--- config.mk ---
export PLATFORM = ihp-sg13g2
export DESIGN_NAME = wm8731_i2c_responder
export DESIGN_NICKNAME = d
export VERILOG_FILES = /design/src/rtl/wm8731_i2c_responder.sv
export SDC_FILE = /design/constraint.sdc
export NUM_CORES = 1
export LEC_CHECK = 0
export BUFFER_PORTS_ARGS = -buffer_cell sg13g2_buf_2
export CORE_MARGIN = 20
export CORE_UTILIZATION = 31
export DETAILED_ROUTE_END_ITERATION = 6
export HOLD_SLACK_MARGIN = 0.1
export SYNTH_ARGS = -nofsm -noshare
export SYNTH_HDL_FRONTEND = slang
export SYNTH_SLANG_ARGS = --single-unit
--- constraint.sdc ---
create_clock -name sys_clk -period 2.2 [get_ports sys_clk]
set_input_delay 0.22 -clock sys_clk [delete_from_list [all_inputs] [get_ports sys_clk]]
set_output_delay 0.22 -clock sys_clk [all_outputs]
set_load 0.005 [all_outputs]
--- src/rtl/wm8731_i2c_responder.sv ---
// WM8731 2-wire control-port responder: ACKs 3-byte write packets and keeps a register shadow.
// Define WM8731_RESP_GLITCH_FILT_EN to add a FILT_LEN-sample stability filter on SCL/SDA.
//
// state        | meaning
// ST_IDLE      | bus ignored until START
// ST_ADDR      | shifting in address byte
// ST_ADDR_ACK  | driving ACK for matching write address
// ST_BYTE1     | shifting in byte1 (reg addr + data MSB)
// ST_ACK1      | driving ACK for byte1
// ST_BYTE2     | shifting in byte2 (data LSBs)
// ST_ACK2      | driving ACK for byte2, commit at its end
// ST_WAIT_STOP | packet done, extra bytes NACKed until STOP
module wm8731_i2c_responder #(
  parameter logic [6:0]  DEV_ADDR = 7'h1A,
  parameter int unsigned FILT_LEN = 3
) (
  input  logic        sys_clk,
  input  logic        sys_rst,
  input  logic        scl_i,
  input  logic        sda_i,
  output logic        sda_oe,
  output logic        reg_wr_en,
  output logic [6:0]  reg_addr,
  output logic [8:0]  reg_data,
  output logic [23:0] packet,
  input  logic [3:0]  rd_addr,
  output logic [8:0]  rd_data,
  output logic        busy,
  output logic        nack_evt
);

  typedef enum logic [2:0] {
    ST_IDLE, ST_ADDR, ST_ADDR_ACK, ST_BYTE1, ST_ACK1, ST_BYTE2, ST_ACK2, ST_WAIT_STOP
  } state_t;

  localparam logic [8:0] REG_DEFAULTS [0:9] = '{
    9'h097, 9'h097, 9'h079, 9'h079, 9'h00A, 9'h008, 9'h09F, 9'h00A, 9'h000, 9'h000
  };

  logic [1:0] scl_sync_q, sda_sync_q;
  logic       scl_f, sda_f;

  always_ff @(posedge sys_clk) begin
    if (sys_rst) begin
      scl_sync_q <= 2'b11;
      sda_sync_q <= 2'b11;
    end else begin
      scl_sync_q <= {scl_sync_q[0], scl_i};
      sda_sync_q <= {sda_sync_q[0], sda_i};
    end
  end

`ifdef WM8731_RESP_GLITCH_FILT_EN
  localparam int unsigned FCW = (FILT_LEN < 2) ? 1 : $clog2(FILT_LEN);

  logic [FCW-1:0] scl_cnt_q, scl_cnt_d, sda_cnt_q, sda_cnt_d;
  logic           scl_filt_q, scl_filt_d, sda_filt_q, sda_filt_d;

  // A differing level must persist for FILT_LEN consecutive samples before it is taken.
  always_comb begin
    scl_filt_d = scl_filt_q;
    scl_cnt_d  = '0;
    if (scl_sync_q[1] != scl_filt_q) begin
      if (scl_cnt_q == FCW'(FILT_LEN - 1)) scl_filt_d = scl_sync_q[1];
      else                                 scl_cnt_d  = scl_cnt_q + 1'b1;
    end
    sda_filt_d = sda_filt_q;
    sda_cnt_d  = '0;
    if (sda_sync_q[1] != sda_filt_q) begin
      if (sda_cnt_q == FCW'(FILT_LEN - 1)) sda_filt_d = sda_sync_q[1];
      else                                 sda_cnt_d  = sda_cnt_q + 1'b1;
    end
  end

  always_ff @(posedge sys_clk) begin
    if (sys_rst) begin
      scl_filt_q <= 1'b1;
      sda_filt_q <= 1'b1;
      scl_cnt_q  <= '0;
      sda_cnt_q  <= '0;
    end else begin
      scl_filt_q <= scl_filt_d;
      sda_filt_q <= sda_filt_d;
      scl_cnt_q  <= scl_cnt_d;
      sda_cnt_q  <= sda_cnt_d;
    end
  end

  assign scl_f = scl_filt_q;
  assign sda_f = sda_filt_q;
`else
  logic unused_filt_len;
  assign unused_filt_len = ^FILT_LEN;
  assign scl_f = scl_sync_q[1];
  assign sda_f = sda_sync_q[1];
`endif

  logic scl_prev_q, sda_prev_q;
  logic scl_rise, scl_fall, start_det, stop_det;

  assign scl_rise  = scl_f & ~scl_prev_q;
  assign scl_fall  = ~scl_f & scl_prev_q;
  assign start_det = scl_f & scl_prev_q & sda_prev_q & ~sda_f;
  assign stop_det  = scl_f & scl_prev_q & ~sda_prev_q & sda_f;

  state_t      state_q, state_d;
  logic [3:0]  bit_cnt_q, bit_cnt_d;
  logic [7:0]  shreg_q, shreg_d;
  logic [7:0]  addr_byte_q, addr_byte_d;
  logic [7:0]  byte1_q, byte1_d;
  logic        sda_oe_q, sda_oe_d;
  logic        reg_wr_en_q, reg_wr_en_d;
  logic [6:0]  reg_addr_q, reg_addr_d;
  logic [8:0]  reg_data_q, reg_data_d;
  logic [23:0] packet_q, packet_d;
  logic        nack_evt_q, nack_evt_d;
  logic        busy_q, busy_d;
  logic [8:0]  shadow_q [0:9];
  logic [8:0]  shadow_d [0:9];

  always_comb begin
    state_d     = state_q;
    bit_cnt_d   = bit_cnt_q;
    shreg_d     = shreg_q;
    addr_byte_d = addr_byte_q;
    byte1_d     = byte1_q;
    sda_oe_d    = sda_oe_q;
    reg_wr_en_d = 1'b0;
    reg_addr_d  = reg_addr_q;
    reg_data_d  = reg_data_q;
    packet_d    = packet_q;
    nack_evt_d  = 1'b0;
    shadow_d    = shadow_q;

    if (start_det) begin
      state_d   = ST_ADDR;
      bit_cnt_d = 4'd0;
      sda_oe_d  = 1'b0;
    end else if (stop_det) begin
      state_d  = ST_IDLE;
      sda_oe_d = 1'b0;
    end else begin
      case (state_q)
        ST_ADDR, ST_BYTE1, ST_BYTE2: begin
          if (scl_rise && bit_cnt_q < 4'd8) begin
            shreg_d   = {shreg_q[6:0], sda_f};
            bit_cnt_d = bit_cnt_q + 4'd1;
          end else if (scl_fall && bit_cnt_q == 4'd8) begin
            if (state_q == ST_ADDR) begin
              // Reads (R/W=1) and foreign addresses are both rejected here.
              if (shreg_q == {DEV_ADDR, 1'b0}) begin
                addr_byte_d = shreg_q;
                sda_oe_d    = 1'b1;
                state_d     = ST_ADDR_ACK;
              end else begin
                nack_evt_d = 1'b1;
                state_d    = ST_IDLE;
              end
            end else if (state_q == ST_BYTE1) begin
              byte1_d  = shreg_q;
              sda_oe_d = 1'b1;
              state_d  = ST_ACK1;
            end else begin
              sda_oe_d = 1'b1;
              state_d  = ST_ACK2;
            end
          end
        end
        ST_ADDR_ACK, ST_ACK1, ST_ACK2: begin
          if (scl_fall) begin
            sda_oe_d  = 1'b0;
            bit_cnt_d = 4'd0;
            case (state_q)
              ST_ADDR_ACK: state_d = ST_BYTE1;
              ST_ACK1:     state_d = ST_BYTE2;
              default: begin
                state_d     = ST_WAIT_STOP;
                reg_wr_en_d = 1'b1;
                reg_addr_d  = byte1_q[7:1];
                reg_data_d  = {byte1_q[0], shreg_q};
                packet_d    = {addr_byte_q, byte1_q, shreg_q};
                if (byte1_q[7:1] == 7'h0F) begin
                  shadow_d = REG_DEFAULTS;
                end else if (byte1_q[7:1] <= 7'd9) begin
                  shadow_d[byte1_q[4:1]] = {byte1_q[0], shreg_q};
                end
              end
            endcase
          end
        end
        ST_WAIT_STOP: begin
          // bit_cnt 9 marks the master's ACK clock of a NACKed trailing byte.
          if (scl_rise && bit_cnt_q < 4'd8) begin
            bit_cnt_d = bit_cnt_q + 4'd1;
          end else if (scl_fall && bit_cnt_q == 4'd8) begin
            nack_evt_d = 1'b1;
            bit_cnt_d  = 4'd9;
          end else if (scl_fall && bit_cnt_q == 4'd9) begin
            bit_cnt_d = 4'd0;
          end
        end
        default: ;
      endcase
    end

    busy_d = (state_d != ST_IDLE);
  end

  always_ff @(posedge sys_clk) begin
    if (sys_rst) begin
      scl_prev_q  <= 1'b1;
      sda_prev_q  <= 1'b1;
      state_q     <= ST_IDLE;
      bit_cnt_q   <= 4'd0;
      shreg_q     <= 8'd0;
      addr_byte_q <= 8'd0;
      byte1_q     <= 8'd0;
      sda_oe_q    <= 1'b0;
      reg_wr_en_q <= 1'b0;
      reg_addr_q  <= 7'd0;
      reg_data_q  <= 9'd0;
      packet_q    <= 24'd0;
      nack_evt_q  <= 1'b0;
      busy_q      <= 1'b0;
      shadow_q    <= REG_DEFAULTS;
    end else begin
      scl_prev_q  <= scl_f;
      sda_prev_q  <= sda_f;
      state_q     <= state_d;
      bit_cnt_q   <= bit_cnt_d;
      shreg_q     <= shreg_d;
      addr_byte_q <= addr_byte_d;
      byte1_q     <= byte1_d;
      sda_oe_q    <= sda_oe_d;
      reg_wr_en_q <= reg_wr_en_d;
      reg_addr_q  <= reg_addr_d;
      reg_data_q  <= reg_data_d;
      packet_q    <= packet_d;
      nack_evt_q  <= nack_evt_d;
      busy_q      <= busy_d;
      shadow_q    <= shadow_d;
    end
  end

  always_comb begin
    rd_data = 9'd0;
    if (rd_addr <= 4'd9) rd_data = shadow_q[rd_addr];
  end

  assign sda_oe    = sda_oe_q;
  assign reg_wr_en = reg_wr_en_q;
  assign reg_addr  = reg_addr_q;
  assign reg_data  = reg_data_q;
  assign packet    = packet_q;
  assign nack_evt  = nack_evt_q;
  assign busy      = busy_q;

endmodule
# [Yosys cells after proc, flatten, opt, wreduce, memory -nomap -nowiden]
# Cells that the tools add are included.
[word_totals] elab_cells=130 regBits=171 out_inout_bits=53 input_bits=8
[classes] n_addsub=1 n_mux=39 magnitude_cmp=6 eq_ne=17 n_reduce_logical=21 bitwise_logic=20
[op_table] operator="two-way mux 90 bit" n=2
[op_table] operator="bitwise mux 90 bit" n=1
[op_table] operator="binary-select mux 9 bit (select 4 bit)" n=1
[op_table] operator="demux 9 bit (select 4 bit)" n=1
[op_table] operator="two-way mux 9 bit" n=4
[op_table] operator="two-way mux 4 bit" n=5
[op_table] operator="two-way mux 3 bit" n=6
[op_table] operator="AND reduction 5 bit" n=3
[op_table] operator="AND reduction 7 bit" n=2
[op_table] operator="equality test 3 bit, second input constant" n=4
[op_table] operator="two-way mux 1 bit" n=12
[op_table] operator="one-hot mux 3 bit (2 select lines)" n=2
[op_table] operator="one-hot mux 4 bit (3 select lines)" n=1
[op_table] operator="inverter 1 bit" n=11
[op_table] operator=">= comparator 5 bit, second input constant" n=2
[op_table] operator="inverter 4 -> 5 bit" n=2
[op_table] operator="OR reduction 3 bit" n=3
[op_table] operator="equality test 4 bit, second input constant" n=2
[op_table] operator="equality test 8 x 6 -> 1 bit, second input constant" n=1
[op_table] operator="!= test 2 bit, second input constant" n=4
[op_table] operator="bitwise AND 1 bit" n=7
[op_table] operator="equality test 7 x 4 -> 1 bit, second input constant" n=1
[op_table] operator="<= comparator 7 x 4 -> 1 bit, second input constant" n=1
[op_table] operator="equality test 3 x 2 -> 1 bit, second input constant" n=2
[op_table] operator="other kinds (16)" n=24

# [Logic depth before layout (Yosys ltp)]
# Gate-level depths: netlist (run 1).
[depth] depth_word=9 mapped_depth=9 depth_no_buf=5

# [Worst setup path after synthesis (run 1)]
# No wires, ideal clock.
[synth_path] kind="input-to-output" start="input port rd_addr[0]" end="output port rd_data[6]" path_stages=6 n_path_buf=2 slack_ns=0.868 required_ns=1.980 arrival_time_ns=1.112 cell_sequence="buf_2 buf_2 mux4_1 nor2b_1 a21oi_1 o21ai_1"
[synth_via] elab_chain_cells=5
[synth_rtl] element="start: declaration" line="26" rtl="input logic [3:0] rd_addr,"
[synth_rtl] element="inverter 4 -> 5 bit (implied by the code)" line="247" rtl="if (rd_addr <= 4'd9) rd_data = shadow_q[rd_addr];"
[synth_rtl] element="binary-select mux 9 bit (select 4 bit)" line="247"
[synth_rtl] element="two-way mux 9 bit (implied by the code) (2 in series)" line="247"
[synth_rtl] element="two-way mux 9 bit *" line="247"
[synth_rtl] element="end: declaration" line="27" rtl="output logic [8:0] rd_data,"
# Mark *: on every way between the ends. The rest lies on a longest branch, timed or not. The select of a mux whose other input is x is not followed.

# [Worst setup path in the final report (run 1)]
[layout_path] start="input port rd_addr[0]" end="output port rd_data[2]"
# Same word-level chain as after synthesis.

==> summary.md, run 1 <==
| Metric | Value |
|---|---|
| Largest family of logic cells by synthesized area | simple AND/OR/NAND/NOR gates |
| Final Setup Violations | 0 |
| Mapped Cells | around 800 |
| Vias in the first global route | approximately 6400 |
| Reg clk slew, reported paths | 30 ps |
| CP Max Fanout | 7 |
| Number of diodes | 0 |
| Clock buffer count from CTS | a little under 50 |
| Fmax | slightly above 0.6 GHz |
| # port buffers | 60 |
| Period minus WS final | about 1600 ps |
| Synthesis Warnings | 1 |
| Hold Path Origin | sys_rst |
| Avg Cell Area, Syn | roughly 18 um^2 |
| Layout fillers | about 2800 |
| Crit path capture type | output pin |
| Routed vias/inst | between 5 and 6 |
| Setup TNS | 0 ps |
| Slew Viols, Final | 0 |
| Final wirelength | about 28000 um |
| # rows | 55 |
| Starting DRT DRC Count | 349 |
| Most used DFF post-synth | dfrbpq_1 |
| Die X | 253.0 um |
| Top cells by area, synth | dfrbpq_1 54%, nand2_1 5.8%, mux4_1 4.9% |
| XOR/XNOR share of the synthesized area | 0.004128 |
| Area delta synth->final | 20.63% |
| Sequential share of the synthesized area | 0.5399 |
| R2R cell count | 7 |
| # DRC | 0 |
| CTS H-tree lvls | 5 |
| Max-fanout violation count | 1 |
| Antenna violations before repair | 0 |
| Compound-gate portion of the synthesized area | 0.1323 |
| Peak VDD IR | roughly 9.5 mV |
| Initial core utilization | 0.3182 |
| Simple-gate share of the synthesized area | 0.1797 |
| Final Skew | approximately 17 ps |
| Critical path class | in2out |
| First-pass detailed-route iteration total | 4 |
| Tot GR Track Use | 0.05886 |
| Worst flop-to-flop path startpoint | state_q[2]$_SDFF_PP0_ |
| Final Instance Count excl. Fillers | between 1000 and 1500 |
| CP Launch Type | input port |
| Hold Path Class | in2reg |
| R2r setup slk | just over 600 ps |
| Leakage | approximately 1800 nW |
| Final Power | 7.045 mW |
| Routed Antenna Nets | 0 |
| # IOs | 61 |
| Routed WL per cell | 27.06 um |
| GP Congestion | approximately 0.54 |
| CP arrival | 1390 ps |
| Yosys cell types | 37 |
| CP Data Required Time | a little under 2000 ps |
| RSZ-0062 raised after global routing | false |
| Multiplexer share of the synthesized area | 0.07199 |
| DIE HEIGHT | 253.0 um |
| Post-layout util | 0.3838 |
| Commonest cells after routing, fill and taps aside | 155 x dfrbpq_1, 155 x tiehi, 112 x nand2_1, 66 x a21oi_1, 60 x buf_2 |
| Post-Place Cells | just under 1000 |
| CTS root buffer | buf_8 |
| Seq cells post-synth | between 150 and 200 |
| Largest net degree at the start of global routing | 17 |
| Vias | 5979 |
| Clock Sink Count | ~160 |
| Worst slew margin | 0.8301 |
| Post-CTS sizing | 0 |
| CTS Buffer Depth | 3 |
| Status | finished with violations |
| Max-Cap Viols | 0 |
| Final hold vios | 0 |
| TritonCTS clock tree | done |
| Hold Path End | shadow_q[18]$_SDFFE_PP0P_ |
| Well Taps | 0 |
| Yosys top cell area share | 0.5399 |
| Slew @ Worst Pin | between 400 and 500 ps |
| Full die area | 64010 um^2 |
| GRT Residual Overflow | 0 |
| Global-route wire length before repair | between 40000 and 50000 um |
| Failing checks | fanout limit |
| R2r endpoint | shadow_q[71]$_SDFFE_PP0P_ |
| Post-route clock period utilization | 0.7322 |
| # nets final | 1050 |
| Skew-Pair Late Insertion Delay | around 380 ps |
| Synth area leader | dfrbpq_1 |
| Power per cell area | between 400 and 500 nW/um^2 |
| Share of cells above drive strength 1 | 0.1225 |
| Core ar. | 44210 um^2 |
| Synth Cell Area | between 10000 and 15000 um^2 |
| Worst hold path depth | 3 |
| Hpwl dp | between 20000 and 25000 um |
worst max-delay path, cell delays in order:
cell     delay, ps
buf_2          150
buf_1          320
mux4_1         330
nor2b_1         90
a21oi_1        110
o21ai_1         80
buf_2           80
per-layer routing:
layer	up-vias	routed length, um	track usage
Metal1	3182	-	-
Metal2	2718	14380	0.1394
Metal3	79	13410	0.09930
Metal4	0	474	0.0006761
Metal5	-	0	0
state kept, by name (all words and copies together), names as in the netlist, 2 cells and up:
register,count
shreg_q,8
packet,10
addr_byte_q,8
byte1_q,8
reg_addr,6
reg_data,8
state_q,3
shadow_q,90
bit_cnt_q,4
scl_sync_q,2
sda_sync_q,2
power by group:
part           total, mW  switching [mW]  internal, mW
clock network       3.13           0.964          2.16
logic              0.183           0.110        0.0727
registers           3.74         0.00354          3.73
total               7.05            1.08          5.97
worst max path at each step:
stage / slack (ps) / to / start
2_1_floorplan: 870 / rd_data[6] / rd_addr[0]
3_3_place_gp: 560 / rd_data[3] / rd_addr[0]
3_5_place_dp: 570 / rd_data[3] / rd_addr[0]
4_1_cts: 560 / rd_data[3] / rd_addr[0]
5_1_grt: 420 / shadow_q[63]$_SDFFE_PP1P_ / state_q[2]$_SDFF_PP0_
6_report: 590 / rd_data[2] / rd_addr[0]
final cells by class:
cell class              instances  area, um^2  share of cell area
clock buffers                  49        1504             0.08865
clock inverters                 5       27.22            0.001604
inverters                      53       288.5             0.01700
multi-input cells             512        5460              0.3218
flip-flops and latches        155        7593              0.4475
tie cells                     155        1125             0.06630
repair buffers                116       968.9             0.05711
stage by stage:
| step | hold WS, ps | instance area, um^2 | setup WS (ps) |
|---|---|---|---|
| after floorplan | 254.5 | 15180 | 867.5 |
| after detailed placement | 269.0 | 15400 | 566.0 |
| final | 203.5 | 16970 | 589.1 |
| after global routing | 225.2 | 16970 | 419.2 |
| after CTS | 201.8 | 16970 | 563.8 |
| after global placement | 264.8 | 15400 | 556.5 |
timing repair:
item                                   4_1_cts  5_1_grt
setup buffers                                0        0
setup endpoints to repair                    0        0
endpoints found under the hold margin        2        0
hold buffers                                 2        0
logic make-up after synthesis:
group | Yosys count
simple gates | 287
other cells | 1
flops | 155
buf+inv | 135
mux | 36
xor+xnor | 4
compound gates | 185
Yosys cell counts, types with 3 or more instances:
| master | n |
|---|---|
| nor2b_1 | 29 |
| and2_1 | 10 |
| nand2_1 | 112 |
| nor4_1 | 5 |
| a21oi_2 | 6 |
| nand3_1 | 20 |
| or2_1 | 13 |
| mux2_1 | 18 |
| o21ai_1 | 58 |
| nand2b_1 | 12 |
| nor3_2 | 7 |
| a21oi_1 | 66 |
| buf_1 | 60 |
| buf_4 | 7 |
| inv_1 | 53 |
| a22oi_1 | 29 |
| or3_1 | 4 |
| nand4_1 | 7 |
| buf_2 | 12 |
| nand3b_1 | 11 |
| buf_8 | 3 |
| mux4_1 | 18 |
| nor2_1 | 40 |
| dfrbpq_1 | 155 |
| a21o_1 | 24 |
| nor3_1 | 6 |
| nor4_2 | 3 |
(Power assumes the default switching activity.)
==> run 2: changes to the inputs <==
Clock period 2.2 ns to 1.4 ns, I/O delays scaled along.
==> run 2 against run 1 <==
Net effect: clock skew is 9.7 ps lower; clock power up 57%; critical path type is now reg2out; sequential share of layout area down 1.3 points; global-route usage up 0.14 points; critical endpoint is now rd_data[6]; sequential power rose by 57%; worst setup slack got worse by 500 ps; hold slack better by 66 ps; the run still ends with fanout limit unresolved; clock-buffer cell count unchanged; first-iteration DRC count increased by 6.3%; design area rose by 3.1%; cell count increased by 4.6%; register-to-register slack lost 510 ps.
==> summary.md, run 2 (synthesized netlist as in run 1, its figures left out) <==
| Metric | Value |
|---|---|
| Fmax | 0.7607 GHz |
| Max-fanout violation count | 1 |
| Routed WL per cell | approximately 27 um |
| # rows | 55 |
| Worst flop-to-flop path startpoint | byte1_q[7]$_SDFFE_PP0P_ |
| Critical path class | reg2out |
| RSZ-0062 raised after global routing | true |
| Period minus WS final | 1315 ps |
| CP peak stage delay | 210 ps |
| Global-route wire length before repair | 44580 um |
| Routed Metal3 length | ~14000 um |
| Post-route clock period utilization | 0.9390 |
| # nets final | roughly 1100 |
| Worst hold path depth | 1 |
| Hold Path End | addr_byte_q[7]$_SDFFE_PP0P_ |
| Routed Antenna Nets | 0 |
| Min Hold Slack | 269.4 ps |
| Wire length on Metal2 | between 10000 and 15000 um |
| Hold Path Class | reg2reg |
| Most common cell after layout, fill and taps aside | tiehi |
| Initial core utilization | 0.3182 |
| Final hold vios | 0 |
| Skew-Pair Late Insertion Delay | between 300 and 400 ps |
| Leakage | between 1500 and 2000 nW |
| Well Taps | 0 |
| # IOs | 61 |
| Power per cell area | roughly 630 nW/um^2 |
| Share of cells above drive strength 1 | 0.1482 |
| CP max stage cell | mux4_1 |
| Vias | ~6200 |
| Starting DRT DRC Count | ~370 |
| Peak VDD IR | ~10 mV |
| Hold Path Origin | addr_byte_q[7]$_SDFFE_PP0P_ |
| Crit path cell chain | mux4_1 -> nor2b_2 -> a21oi_1 -> o21ai_1 -> buf_2 |
| Core ar. | 44210 um^2 |
| Hpwl dp | 22460 um |
| Max-Cap Viols | 0 |
| Final wirelength | 29140 um |
| GRT Residual Overflow | 0 |
| Slew Viols, Final | 0 |
| Commonest cells after routing, fill and taps aside | 155 x tiehi, 153 x dfrbpq_1, 112 x nand2_1, 77 x buf_2, 74 x buf_1 |
| Vias in the first global route | about 6400 |
| Crit path capture type | output pin |
| CP Max Fanout | 2 |
| Reg clk slew, reported paths | approximately 20 ps |
| # port buffers | 60 |
| Area delta synth->final | 24.42% |
| Failing checks | fanout limit |
| CP Launch Type | register |
| Post-layout util | 0.3959 |
| CTS root buffer | buf_8 |
| Top reg by flops | shadow_q |
| Full die area | between 60000 and 70000 um^2 |
| Crit path launch | shadow_q[87]$_SDFFE_PP0P_ |
| Final Setup Violations | 0 |
| Die X | ~250 um |
| Number of diodes | 0 |
| Slew @ Worst Pin | roughly 360 ps |
| Max FFs per register | 90 |
| # DRC | 0 |
| Final Power | 11.09 mW |
| CP Data Required Time | around 1300 ps |
| CP arrival | ~1200 ps |
| CTS Buffer Depth | 3 |
| Antenna violations before repair | 0 |
| WL Metal4 | 582 um |
| Final Skew | around 7.4 ps |
| CTS H-tree lvls | 5 |
| Clock Sink Count | between 150 and 200 |
| R2r setup slk | ~100 ps |
| R2r endpoint | shadow_q[83]$_SDFFE_PP1P_ |
| Worst slew margin | 0.8561 |
| Status | finished with violations |
| Setup TNS | 0 ps |
| Tot GR Track Use | 0.06024 |
| TritonCTS clock tree | done |
| Largest net degree at the start of global routing | 17 |
| Clock buffer count from CTS | between 40 and 50 |
| R2R cell count | 6 |
| First-pass detailed-route iteration total | 4 |
| DIE HEIGHT | 253.0 um |
| Routed vias/inst | approximately 5.7 |
| GP Congestion | about 0.54 |
## run 2: changes by cell type in the layout (fill, tap and decap cells not counted), sizes merged
cell / delta
dlygate4sd3: +1
buf: +47
## run 2: worst max path at each step
stage                                endpoint  slack, ps  depth (start not counted)
floorplan           shadow_q[27]$_SDFFE_PP1P_        180                          9
global placement      packet[19]$_SDFFE_PP0P_         80                          8
detailed placement   reg_addr[2]$_SDFFE_PP0P_         60                          8
CTS                  reg_addr[2]$_SDFFE_PP0P_         30                          8
global route                       rd_data[6]          1                          5
finish                             rd_data[6]         90                          5
## run 2: timing repair
action                                  4_1_cts  5_1_grt
endpoints found under the setup margin        0       54
setup buffers                                 0        3
gates resized for setup                       0       11
hold endpoints to repair                     11        0
hold buffers                                  3        0
## run 2: metrics by stage
step                cells  area (um^2)  worst slack [ps]
CTS                  1090        17440             30.88
finish               1093        17500             85.35
global route         1093        17500             1.497
global placement     1033        15860             82.31
detailed placement   1033        15860             60.28
floorplan             957        15180             176.0
## run 2: power breakdown
group / switching [mW] / internal (mW)
registers: 0.00473 / 5.87
clock network: 1.51 / 3.40
logic: 0.181 / 0.133
## run 2: critical path: cells and delay by family (launching register included)
kind	cells	cell delay, ps
muxes	1	210
DFF	1	200
AOI/OAI and AO/OA	2	170
and+or+nand+nor	1	120
buffers and inverters	1	100
## run 2: area by class of cell
cell class,count,area (um^2)
tie cells,155,1125
multi-input cells,512,5474
repair buffers,164,1484
clock buffers,49,1504
inverters,53,288.5
flip-flops and latches,155,7597
clock inverters,5,27.22
fillers,2727,26710
## run 2: metal layers
layer / vias up / track usage / share of wire
Metal2: 2801 / 0.1414 / 0.50
Metal3: 124 / 0.1030 / 0.48
Metal4: 0 / 0.0002028 / 0.020
Metal5: - / 0 / 0
Metal1: 3284 / - / -
==> run 3: changes to the inputs <==
Settings changed: ABC_AREA set to 1.
==> run 3 against run 2 <==
Net effect: the flow still finishes with violations (fanout limit); maximum frequency increased by 2.8%; global-route usage increased by 0.26 points; non-clock buffer count increased by 26; largest power group unchanged; design area increased by 3.7%; clock skew decreased by 1.7 ps.
==> summary.md, run 3 <==
| Metric | Value |
|---|---|
| Routed vias/inst | approximately 5.4 |
| WP buf/inv | 4 |
| Post-route clock period utilization | 0.9138 |
| Worst slew margin | 0.8790 |
| # rows | 56 |
| Post-Place Cells | between 1000 and 1500 |
| Synth Cell Area | ~15000 um^2 |
| # DRC | 0 |
| Number of diodes | 0 |
| Well Taps | 0 |
| Most used DFF post-synth | dfrbpq_1 |
| Cell with the most instances after synthesis | nand2_1 |
| Power per cell area | about 610 nW/um^2 |
| Cell family with most CP delay | simple AND/OR/NAND/NOR gates |
| Peak VDD IR | roughly 33 mV |
| CP Data Required Time | between 1500 and 2000 ps |
| Full die area | 66070 um^2 |
| Synthesis Warnings | 1 |
| CTS H-tree lvls | 5 |
| Avg Cell Area, Syn | ~15 um^2 |
| Top reg by flops | shadow_q |
| Share of cells above drive strength 1 | 0.1337 |
| Vias | a little over 7000 |
| Post-layout util | 0.3961 |
| Antenna violations before repair | 0 |
| Metal3 usage | 0.1077 |
| Clock buffer count from CTS | 49 |
| CTS root buffer | buf_8 |
| GRT Residual Overflow | 0 |
| Vias in the first global route | ~7300 |
| Period minus WS final | approximately 1300 ps |
| Worst flop-to-flop path startpoint | scl_sync_q[1]$_SDFF_PP1_ |
| Tot GR Track Use | 0.06286 |
| Critical path class | reg2reg |
| Largest net degree at the start of global routing | 17 |
| RSZ-0062 raised after global routing | true |
| Sequential share of the synthesized area | 0.5200 |
| Setup slack at placement | 69.41 ps |
| Status | finished with violations |
| Starting DRT DRC Count | between 300 and 400 |
| Most common cell after layout, fill and taps aside | nand2_1 |
| CP Max Fanout | 8 |
| CP peak stage delay | around 190 ps |
| Final WS setup | roughly 120 ps |
| Mapped Cells | 985 |
| CP max stage cell | dfrbpq_1 |
| TritonCTS clock tree | done |
| Yosys cell types | 23 |
| Die X | between 200 and 300 um |
| Top cells by area, synth | dfrbpq_1 52%, nand2_1 9.9%, nand3_1 9.0% |
| DP Area | about 16000 um^2 |
| Slew Viols, Final | 0 |
| Initial core utilization | 0.3187 |
| Post-Layout Inst Area | about 18000 um^2 |
| Reg clk slew, reported paths | around 30 ps |
| Min Hold Slack | roughly 260 ps |
| Routed Antenna Nets | 0 |
| Hold Path Origin | sda_sync_q[0]$_SDFF_PP1_ |
| GP Congestion | approximately 0.55 |
| Commonest cells after routing, fill and taps aside | 195 x nand2_1, 155 x dfrbpq_1, 155 x tiehi, 145 x nand3_1, 128 x a21oi_1 |
| Max FFs per register | 90 |
| # nets final | 1306 |
| Grt Metal4 use | 0.001585 |
| Crit path cell chain | inv_1 -> nand2_2 -> nor2_2 -> nand2_2 -> nor2_2 -> buf_8 -> buf_4 -> buf_2 -> nand3_1 -> a21oi_1 |
| GRT busiest layer | Metal2 |
| # IOs | slightly above 60 |
| Layout fillers | 2888 |
| Hpwl dp | 23570 um |
| Failing checks | fanout limit |
| Max-Cap Viols | 0 |
| Global-route wire length before repair | roughly 48000 um |
| Yosys top cell area share | 0.5200 |
| CP arrival | 1520 ps |
| GRT Metal2 Usage | 0.1460 |
| Final Skew | 5.739 ps |
| CP Launch Type | register |
| Core ar. | about 46000 um^2 |
| Fmax | just under 0.8 GHz |
| Area delta synth->final | 24.29% |
| Clock Sink Count | 155 |
| Max-fanout violation count | 1 |
| Final Instance Count excl. Fillers | roughly 1300 |
| Seq cells post-synth | 155 |
| Synth area leader | dfrbpq_1 |
| Hold Path Class | reg2reg |
| Final wirelength | between 30000 and 40000 um |
| # port buffers | 60 |
| Slew @ Worst Pin | 303.4 ps |
| Leakage | around 1800 nW |
| Final hold vios | 0 |
| First-pass detailed-route iteration total | 5 |
| DIE HEIGHT | around 260 um |
| List of most frequent post-synthesis cells | 199 x nand2_1, 155 x dfrbpq_1, 145 x nand3_1 |
| Skew-Pair Late Insertion Delay | around 370 ps |
| CTS Buffer Depth | 3 |
| Final Setup Violations | 0 |
| Routed WL per cell | 23.40 um |
| Crit path capture type | register |
| Crit path launch | scl_sync_q[1]$_SDFF_PP1_ |
[run 3: cell count changes after synthesis, moves of 9 or more]
cell      delta
nand3_1    +125
nand2_1     +87
a21oi_1     +64
nand2b_1    +46
a22oi_1     -29
a21o_1      -24
nor2b_1     -19
mux2_1      -18
mux4_1      -18
or2_1       -13
nand3b_1    -11
and2_1      -10
inv_1       +10
buf_1        -9
[run 3: where the power goes]
part	total, mW	switching [mW]	internal [mW]
sequential	5.87	0.00527	5.87
clock	4.93	1.53	3.40
combinational	0.303	0.215	0.0882
total	11.1	1.75	9.35
[run 3: worst reg2reg max path, stage by stage, from the launching register on]
cell and delay, ps:
dfrbpq_1 190, inv_1 70, nand2_2 70, nor2_2 90, nand2_2 90, nor2_2 120, buf_8 110, buf_4 120
buf_2 100, nand3_1 100, a21oi_1 100
[run 3: layout make-up]
cell class	count	area, um^2	area share
clock inverter	5	27.22	0.001500
sequential	155	7593	0.4184
timing repair buffer	190	1713	0.09437
clock buffer	49	1504	0.08288
multi-input combinational	674	5759	0.3173
tie	155	1125	0.06198
inverter	73	428.2	0.02359
[run 3: kinds of logic (layout without fill, tap and decap cells)]
family          Yosys count  after routing  synth area share
simple gates            489            489            0.2773
compound gates          184            184            0.1143
flops                   155            155            0.5200
buf+inv                 155            317           0.08685
other cells               1            155         0.0004970
xor+xnor                  1              1         0.0009940
[run 3: routing by layer]
layer,vias to the layer above,wire [um]
Metal1,3827,-
Metal2,3113,15190
Metal3,126,14380
Metal4,2,870
Metal5,-,1
[run 3: stage by stage]
stage / power [mW] / TNS (ps)
after global placement: 6.206 / 0
after detailed placement: 6.208 / 0
final: 11.11 / 0
after CTS: 11.16 / 0
after global routing: 11.42 / -36.14
after floorplan: 6.106 / 0
[run 3: what timing repair did]
item	CTS	global route
hold buffers	3	0
endpoints found under the setup margin	0	71
gates resized for setup	0	22
endpoints found under the hold margin	8	0
setup buffers	0	5
[run 3: worst paths after layout]
kind	to	slack [ps]	cells after the start
max reg2reg	shadow_q[89]$_SDFFE_PP0P_	120	10
min reg2reg	sda_sync_q[1]$_SDFF_PP1_	260	1
min	sda_sync_q[1]$_SDFF_PP1_	260	1
max	shadow_q[89]$_SDFFE_PP0P_	120	10
